<file path="src/rtl/tlb_assoc.sv">
// Fully-associative translation buffer with round-robin refill, flush, privilege check
// and a saturating miss counter. Misses are resolved through a req/ack page-table walk.
module tlb_assoc #(
    parameter int VA_WIDTH    = 32,
    parameter int PA_WIDTH    = 20,
    parameter int PAGE_BITS   = 12,
    parameter int NUM_ENTRIES = 4,
    parameter int CNT_WIDTH   = 16
) (
    input  logic                          clk,
    input  logic                          reset,
    input  logic                          req_valid,
    output logic                          req_ready,
    input  logic [VA_WIDTH-1:0]           req_vaddr,
    input  logic                          req_user,
    output logic                          resp_valid,
    output logic [PA_WIDTH-1:0]           resp_paddr,
    output logic                          resp_hit,
    output logic                          resp_fault,
    output logic                          walk_req,
    output logic [VA_WIDTH-PAGE_BITS-1:0] walk_vpn,
    input  logic                          walk_ack,
    input  logic [PA_WIDTH-PAGE_BITS-1:0] walk_ppn,
    input  logic                          walk_super,
    input  logic                          walk_fault,
    input  logic                          flush,
    output logic [CNT_WIDTH-1:0]          miss_count,
    output logic                          dbg_state
);
    localparam int VPN_W = VA_WIDTH - PAGE_BITS;
    localparam int PPN_W = PA_WIDTH - PAGE_BITS;
    localparam int IDX_W = $clog2(NUM_ENTRIES);

    typedef enum logic {IDLE = 1'b0, WALK = 1'b1} state_t;
    state_t state, state_next;

    logic [NUM_ENTRIES-1:0] ent_valid;
    logic [NUM_ENTRIES-1:0] ent_super;
    logic [VPN_W-1:0]       ent_vpn [NUM_ENTRIES];
    logic [PPN_W-1:0]       ent_ppn [NUM_ENTRIES];
    logic [IDX_W-1:0]       rr_ptr;

    logic [PAGE_BITS-1:0]   lat_off;
    logic                   lat_user;

    logic [VPN_W-1:0]       req_vpn;
    logic                   accept, take_ack, fill;
    logic                   hit, hit_super;
    logic [PPN_W-1:0]       hit_ppn;
    logic [IDX_W-1:0]       vic_idx;
    logic                   vic_free;

    // Handshake: a request transfers on a cycle where req_valid && req_ready; req_ready is
    // high exactly while the FSM is IDLE. walk_req holds until walk_ack is seen in WALK.
    assign req_ready = (state == IDLE);
    assign dbg_state = (state == WALK);
    assign req_vpn   = req_vaddr[VA_WIDTH-1:PAGE_BITS];
    assign accept    = req_valid && (state == IDLE);
    assign take_ack  = walk_ack && (state == WALK);
    assign fill      = take_ack && !walk_fault && !flush;

    // A flush in the accept cycle hides every entry from the lookup.
    always_comb begin
        hit       = 1'b0;
        hit_super = 1'b0;
        hit_ppn   = '0;
        for (int i = 0; i < NUM_ENTRIES; i++) begin
            if (ent_valid[i] && !flush && ent_vpn[i] == req_vpn) begin
                hit       = 1'b1;
                hit_super = ent_super[i];
                hit_ppn   = ent_ppn[i];
            end
        end
    end

    always_comb begin
        vic_idx  = rr_ptr;
        vic_free = 1'b0;
        for (int i = NUM_ENTRIES - 1; i >= 0; i--) begin
            if (!ent_valid[i]) begin
                vic_idx  = IDX_W'(i);
                vic_free = 1'b1;
            end
        end
    end

    always_comb begin
        state_next = state;
        case (state)
            IDLE:    if (accept && !hit) state_next = WALK;
            WALK:    if (walk_ack) state_next = IDLE;
            default: state_next = IDLE;
        endcase
    end

    always_ff @(posedge clk) begin
        if (reset) state <= IDLE;
        else       state <= state_next;
    end

    always_ff @(posedge clk) begin
        if (reset) begin
            ent_valid <= '0;
            rr_ptr    <= '0;
        end else if (flush) begin
            ent_valid <= '0;
        end else if (fill) begin
            ent_valid[vic_idx] <= 1'b1;
            ent_super[vic_idx] <= walk_super;
            ent_vpn[vic_idx]   <= walk_vpn;
            ent_ppn[vic_idx]   <= walk_ppn;
            if (!vic_free) rr_ptr <= rr_ptr + 1'b1;
        end
    end

    always_ff @(posedge clk) begin
        if (reset) begin
            resp_valid <= 1'b0;
            resp_hit   <= 1'b0;
            resp_fault <= 1'b0;
            resp_paddr <= '0;
            walk_req   <= 1'b0;
            walk_vpn   <= '0;
            miss_count <= '0;
            lat_off    <= '0;
            lat_user   <= 1'b0;
        end else begin
            resp_valid <= 1'b0;
            resp_hit   <= 1'b0;
            resp_fault <= 1'b0;
            resp_paddr <= '0;
            if (accept && hit) begin
                resp_valid <= 1'b1;
                resp_hit   <= 1'b1;
                resp_fault <= req_user & hit_super;
                resp_paddr <= {hit_ppn, req_vaddr[PAGE_BITS-1:0]};
            end else if (accept) begin
                walk_req <= 1'b1;
                walk_vpn <= req_vpn;
                lat_off  <= req_vaddr[PAGE_BITS-1:0];
                lat_user <= req_user;
                if (miss_count != '1) miss_count <= miss_count + 1'b1;
            end
            if (take_ack) begin
                walk_req   <= 1'b0;
                walk_vpn   <= '0;
                resp_valid <= 1'b1;
                resp_fault <= walk_fault | (lat_user & walk_super);
                resp_paddr <= walk_fault ? '0 : {walk_ppn, lat_off};
            end
        end
    end
endmodule
</file>
<file path="config.mk">
export PLATFORM = asap7
export DESIGN_NAME = tlb_assoc
export DESIGN_NICKNAME = d
export VERILOG_FILES = /design/src/rtl/tlb_assoc.sv
export SDC_FILE = /design/constraint.sdc
export NUM_CORES = 1
export LEC_CHECK = 0
export BUFFER_PORTS_ARGS = -buffer_cell BUFx2_ASAP7_75t_R
export CORE_ASPECT_RATIO = 0.6
export CORE_MARGIN = 3
export CORE_UTILIZATION = 55
export CORNER = TC
export CTS_CLUSTER_DIAMETER = 40
export DETAILED_ROUTE_END_ITERATION = 8
export GPL_TIMING_DRIVEN = 1
export PLACE_DENSITY_LB_ADDON = 0.2
export SYNTH_ARGS = -nofsm -noshare
export SYNTH_HDL_FRONTEND = slang
export SYNTH_SLANG_ARGS = --single-unit
export TNS_END_PERCENT = 1
</file>
<file path="constraint.sdc">
# times in ps, capacitances in fF
create_clock -name clk -period 1060 [get_ports clk]
set_input_delay 0 -clock clk [delete_from_list [all_inputs] [get_ports clk]]
set_output_delay 0 -clock clk [all_outputs]
set_load 1 [all_outputs]
</file>
==> results of run 1 <==
## worst min-delay path, cell delays in order
cell and delay (ps):
BUFx2 15, BUFx2 23, AO21x1 20, AND2x2 18, AO31x2 13, BUFx2 17
## Yosys cell counts, types with 3 or more instances
cell	count	area share, %
OR2x2	43	2.8
BUFx3	13	0.85
OA211x2	35	3.1
NOR2x1	51	3.3
XOR2x2	30	3.6
NOR3x1	3	0.36
INVx1	96	3.1
OR3x1	17	1.1
OA221x2	9	1.6
BUFx6f	6	0.66
AND3x1	17	1.1
AOI21x1	5	0.44
AND5x1	7	0.61
AO21x1	55	3.6
AOI22x1	5	0.55
AO22x2	18	2.0
OA21x2	89	6.8
BUFx2	44	2.4
XNOR2x2	19	2.3
OAI22x1	15	1.6
OR4x1	15	1.1
AO31x2	19	3.3
AO221x1	3	0.33
NAND2x1	95	6.2
DFFHQNx1	196	43
OR5x1	6	0.52
AO22x1	6	0.59
AND4x1	9	0.69
## stage by stage
stage / hold WS [ps] / instance area (um^2) / power [W] / util, %
5_1_grt: 0.08033 / 157.5 / 0.0005674 / 67.71
3_5_place_dp: 24.82 / 138.4 / 0.0003338 / 59.48
2_1_floorplan: 5.301 / 133.3 / 0.0003195 / -
3_3_place_gp: 24.90 / 138.4 / 0.0003333 / 59.48
4_1_cts: 0.2836 / 157.5 / 0.0005570 / 67.71
6_report: 4.777 / 157.5 / 0.0005566 / 67.71
## path summary, 6_finish.rpt
kind / start / end / slack (ps) / depth (start not counted)
max: ent_vpn[1][9] / miss_count[4] / 539 / 7
min: walk_fault / resp_fault / 5 / 6
min reg2reg: walk_vpn[4] / ent_vpn[2][4] / 59 / 2
max reg2reg: ent_vpn[1][9] / miss_count[4] / 539 / 7
## report_power, final
group          leakage [nW]  internal [W]  switching, W
sequential             43.1      0.000242     0.0000133
clock                  10.8      0.000138     0.0000827
combinational          92.4     0.0000472     0.0000334
total                   146      0.000427      0.000129
## sequential cells by signal (all words and copies together), names as in the netlist, 2 cells and up
name        cells
rr_ptr          2
ent_ppn        32
ent_valid       4
miss_count     16
lat_off        12
ent_super       4
ent_vpn        80
resp_paddr     20
walk_vpn       20
## layout by cell type, fill, tap and decap left out, types with 5 or more instances in the layout
cell type | synthesis | routed
AND3x1 | 17 | 17
AND4x1 | 9 | 9
AND5x1 | 7 | 7
AO21x1 | 55 | 55
AO22x1 | 6 | 6
AO22x2 | 18 | 18
AO31x2 | 19 | 19
AOI21x1 | 5 | 5
AOI22x1 | 5 | 5
BUFx10 | 0 | 18
BUFx2 | 44 | 275
BUFx24 | 0 | 6
DFFHQNx1 | 196 | 196
INVx1 | 96 | 96
NAND2x1 | 95 | 95
NOR2x1 | 51 | 51
OA211x2 | 35 | 35
OA21x2 | 89 | 89
OA221x2 | 9 | 9
OAI22x1 | 15 | 15
OR2x2 | 43 | 43
OR3x1 | 17 | 17
OR4x1 | 15 | 15
OR5x1 | 6 | 6
XNOR2x2 | 19 | 19
XOR2x2 | 30 | 30
## routing by layer
layer / up-vias / global-route usage, %
M1: 3671 / -
M2: 5072 / 19.89
M3: 661 / 13.49
M4: 122 / 3.737
M5: 0 / 3.006
M6: 0 / 0
M7: - / 0
## cell families after synthesis
kind of cell | after synthesis | share of synthesized area [%]
and+or+nand+nor | 272 | 19.18
AOI/OAI and AO/OA | 264 | 24.50
DFF | 196 | 42.86
buffers and inverters | 162 | 7.435
xor gates and xnor gates | 50 | 6.024
## final cells by class
class / count / area, um^2 / share of cell area (%)
clock buffers: 29 / 6.823 / 4.333
multi-input cells: 586 / 66.28 / 42.08
well taps: 86 / 2.508 / 1.592
clock inverters: 3 / 0.2916 / 0.1852
flip-flops and latches: 196 / 57.15 / 36.29
repair buffers: 277 / 20.24 / 12.85
inverters: 96 / 4.199 / 2.666
## repair_timing
action,CTS,global route
hold buffers,165,0
hold endpoints to repair,103,0
endpoints found under the setup margin,0,0
==> out/results.ini, run 1 <==
[status]
status = finished clean

[critical_path]
endpoint_kind = flop
slowest_stage = AND5x2
critical_path.top_delay_family = simple AND/OR/NAND/NOR gates
critPathRequiredTime_ps = 1134
start_kind = flop
critical_path.n_buffers_inverters = 0
arrival_ps = 595
cpMostUsedCell = AND4x1
path_cells = XOR2x2 > AND4x1 > AND4x1 > NAND3x1 > AND5x2 > AND5x1 > AO21x1
slowest_delay_ps = 134
critical_path.max_fanout = 52
worstSetupPathType = reg -> reg

[final_layout]
nNetsFinal = 1222
fin_cells = 1273
drive_gt1_share_pct = 48.86
num_antenna_cells = 0
fillCellCount = 1140
synthToLayoutAreaGrowth_pct = 18.11

[clocking]
tritoncts = done
cts_buffer_depth = 2
cts_root_buf = BUFx4
cts.clk_slew.worst_paths_ps = 19
cts_setup_buffers = 0
post_cts_resized = 0
insertion_delay_ps = 89
h-tree-depth = 4
cts_buffers = 17
cts_sinks = 196

[pwr]
leakagePower_nw = 146.3
peakVddDrop_mv = 2.003
power_density_nw_per_um2 = 3534

[drt]
drt-total-wl_um = 3211
wl_m2_um = 1275
top_layer_used = M5
remaining_drc_errors = 0
m4_length_um = 480
avgRoutedWirePerCell_um = 2.522
drt_iter0_drc = 277
dr.pass1.iters = 5
dr_wl_m3_um = 1302
num_vias = 9526
ant_nets = 0
via_per_inst = 7.483

[global_routing]
grt_use_total_pct = 8.146
grt_pass1_vias = 8538
grt_pass1_wl_um = 4800
grt_max_degree = 53
grt_overflow = 0

[synthesis]
synth_ff_type = DFFHQNx1
ys_ff_latch = 196
ys_warn_count = 1
async_flop_share_pct = 0
syn_area_um2 = 133.3
synth_area_per_cell_um2 = 0.1413
syn_nets = 992
synth_cell_types = 40
ys_seq_area_share_pct = 42.86
syn_inst = 944

[timing]
tightest_slew_ps = 258.0
skew_ps = 7.194
relSlewSlack_pct = 19.39
setup_slack_ps = 539.0
fmax_ghz = 1.919
rsz0062_at_grt = false
setup_viol = 0
hold_violations = 0
period_share_pct = 49.16
period_needed_ps = 521.0
finalMaxSlewViolations = 0
tns_ps = 0

[placed_design]
io_buffer_count = 109
place_congestion = 0.5663
dp_slack_ps = 555.4
placed_cells = 1076
dp_hpwl_um = 2212

[die]
start_util_pct = 57.33
coreArea_um2 = 232.6
die_h_um = 18.06
ios = 110
num_rows = 43
die_area_um2 = 471.4
die_w_um = 26.10

[flow_run]
maxCapViolCount = 0

[min_path]
hold_class = in -> reg

Power figures use the tool's default switching activity.
==> run 2: changes to the inputs <==
- clock period: 1060 -> 484 ps (I/O delays scaled with it)
==> run 2 against run 1 <==
Cell count grew 1.2%. Combinational power grew 120%. Critical path depth grew 2. Routed wire length grew 0.75%. Count of clock-buffer cells in the layout is the same. Critical endpoint is now resp_paddr[8]. Largest power group unchanged.
==> out/results.ini, run 2 (synthesis gave the netlist of run 1 again) <==
[status]
status = finished clean

[global_routing]
grt_pass1_vias = 8476  ; -0.73%
grt_pass1_wl_um = 4778  ; -0.46%
grt_overflow = 0  ; unchanged
grt_max_degree = 43  ; -19%
grt_use_total_pct = 8.078  ; -0.068 points

[timing]
fmax_ghz = 2.348  ; +22%
relSlewSlack_pct = 38.27  ; +19 points
tightest_slew_ps = 197.5  ; -60.41 ps
finalMaxSlewViolations = 0  ; unchanged
period_needed_ps = 425.9  ; -95.14 ps
tns_ps = 0  ; unchanged
period_share_pct = 88.00  ; +39 points
setup_viol = 0  ; unchanged
skew_ps = 6.165  ; -1.029 ps
hold_violations = 0  ; unchanged
hold-worst-slack_ps = 4.509  ; -0.2675 ps
rsz0062_at_grt = false
setup_slack_ps = 58.09  ; -480.9 ps

[final_layout]
top_register = ent_vpn
largest_reg_flops = 80  ; unchanged
layout_common_cells = BUFx2 (278), DFFHQNx1 (196), INVx1 (96), NAND2x1 (95), OA21x2 (89)
reg_top3 = ent_vpn (80), ent_ppn (32)
final_common_cell = BUFx2
regArea_um2 = 57.15  ; unchanged
synthToLayoutAreaGrowth_pct = 18.55
nNetsFinal = 1238  ; +1.3%
fillCellCount = 1190  ; +4.4%
num_antenna_cells = 0  ; unchanged
fin_cells = 1288  ; +1.2%
drive_gt1_share_pct = 49.50  ; +0.64 points
multi_input_area_um2 = 66.28  ; unchanged

[clocking]
post_cts_resized = 0  ; unchanged
cts_setup_buffers = 0  ; unchanged
cts.clk_slew.worst_paths_ps = 18  ; about the same
cts_sinks = 196  ; unchanged
insertion_delay_ps = 88  ; about the same
cts_buffer_depth = 2  ; unchanged
hold_buffers = 165  ; unchanged
cts_root_buf = BUFx4
tritoncts = done
h-tree-depth = 4  ; unchanged
cts_buffers = 17  ; unchanged

[drt]
dr.pass1.iters = 4  ; -1
avgRoutedWirePerCell_um = 2.512  ; -0.43%
ant_nets = 0  ; unchanged
drt-total-wl_um = 3235  ; +0.75%
remaining_drc_errors = 0  ; unchanged
via_per_inst = 7.555  ; +0.96%
drt_iter0_drc = 204  ; -26%
num_vias = 9731  ; +2.2%

[critical_path]
path_cells = XNOR2x2 > OR4x1 > OR5x1 > OR3x1 > BUFx3 > AND4x2 > NOR3x2 > AO22x1 > BUFx2
start_kind = flop
worstSetupPathType = reg -> reg
critPathRequiredTime_ps = 558  ; -576 ps
critical_path.max_fanout = 23  ; -56%
endpoint_kind = flop
slowest_stage = OR5x1
arrival_ps = 500  ; -95 ps
slowest_delay_ps = 61  ; -74 ps

[die]
ios = 110  ; unchanged
die_h_um = 18.06  ; unchanged
start_util_pct = 57.33  ; unchanged
die_area_um2 = 471.4  ; unchanged
die_w_um = 26.10  ; unchanged
num_rows = 43  ; unchanged
coreArea_um2 = 232.6  ; unchanged

[pwr]
power_density_nw_per_um2 = 7409  ; +110%
seq_power_share_pct = 47.8  ; +1.9 points
p_int_w = 0.0008958  ; +110%
leakagePower_nw = 147.3  ; +0.71%
comb_power_share_pct = 15.4  ; +0.9 points
clkPwrFrac_pct = 36.9  ; -2.7 points
switchingPower_w = 0.0002753  ; +110%
peakVddDrop_mv = 4.721  ; +140%
finalPower_w = 0.001171  ; +110%
p_sw_share_pct = 23.51  ; +0.27 points

[placed_design]
dp_hpwl_um = 2239  ; +1.2%
dp_slack_ps = 77.36  ; -478.0 ps
io_buffer_count = 109  ; unchanged
place_congestion = 0.5698  ; +0.62%
placed_cells = 1089  ; +1.2%

[flow_run]
maxCapViolCount = 0  ; unchanged

[min_path]
hold_class = in -> reg

[run 2: changes by cell type in the layout (fill, tap and decap cells not counted), sizes merged]
cell  change
BUF      +16
INV       -1
[run 2: layout make-up]
class	count	share of cell area, %
clock buffer	29	3.818
tap	86	1.586
inverter	96	2.656
clock inverter	2	0.09223
timing repair buffer	293	13.77
sequential	196	36.15
multi-input combinational	586	41.93
[run 2: metrics by stage]
step,area (um^2),utilization [%]
floorplan,133.3,-
global placement,139.7,60.05
detailed placement,139.7,60.05
CTS,157.9,67.87
global route,158.1,67.97
finish,158.1,67.97
[run 2: metal layers]
| metal | vias to the layer above | wire length [um] | global-route usage (%) |
|---|---|---|---|
| M1 | 3701 | - | - |
| M3 | 639 | 1317 | 13.35 |
| M4 | 113 | 447 | 3.705 |
| M6 | 0 | 0 | 0 |
| M5 | 0 | 159 | 2.802 |
| M7 | - | 0 | 0 |
| M2 | 5278 | 1311 | 19.91 |
[run 2: worst paths after layout]
path         slack (ps)           from       endpoint  cells after the start
max                  58  ent_vpn[0][0]  resp_paddr[8]                      9
min                   5  req_vaddr[14]    walk_vpn[2]                      5
max reg2reg          58  ent_vpn[0][0]  resp_paddr[8]                      9
min reg2reg          61    walk_vpn[4]  ent_vpn[2][4]                      2
[run 2: power by group through the flow]
stage	combinational, W	clock, W	sequential [W]
floorplan	0.000128	0	0.000572
detailed placement	0.000156	0	0.000575
global placement	0.000156	0	0.000575
finish	0.000180	0.000432	0.000560
CTS	0.000179	0.000432	0.000560
global route	0.000188	0.000448	0.000560
[run 2: critical path: cells and delay by family (launching register included)]
| family | cells | cell delay [ps] |
|---|---|---|
| simple gates | 5 | 220 |
| xor+xnor | 1 | 38 |
| flops | 1 | 59 |
| buf+inv | 2 | 51 |
| compound gates | 1 | 36 |
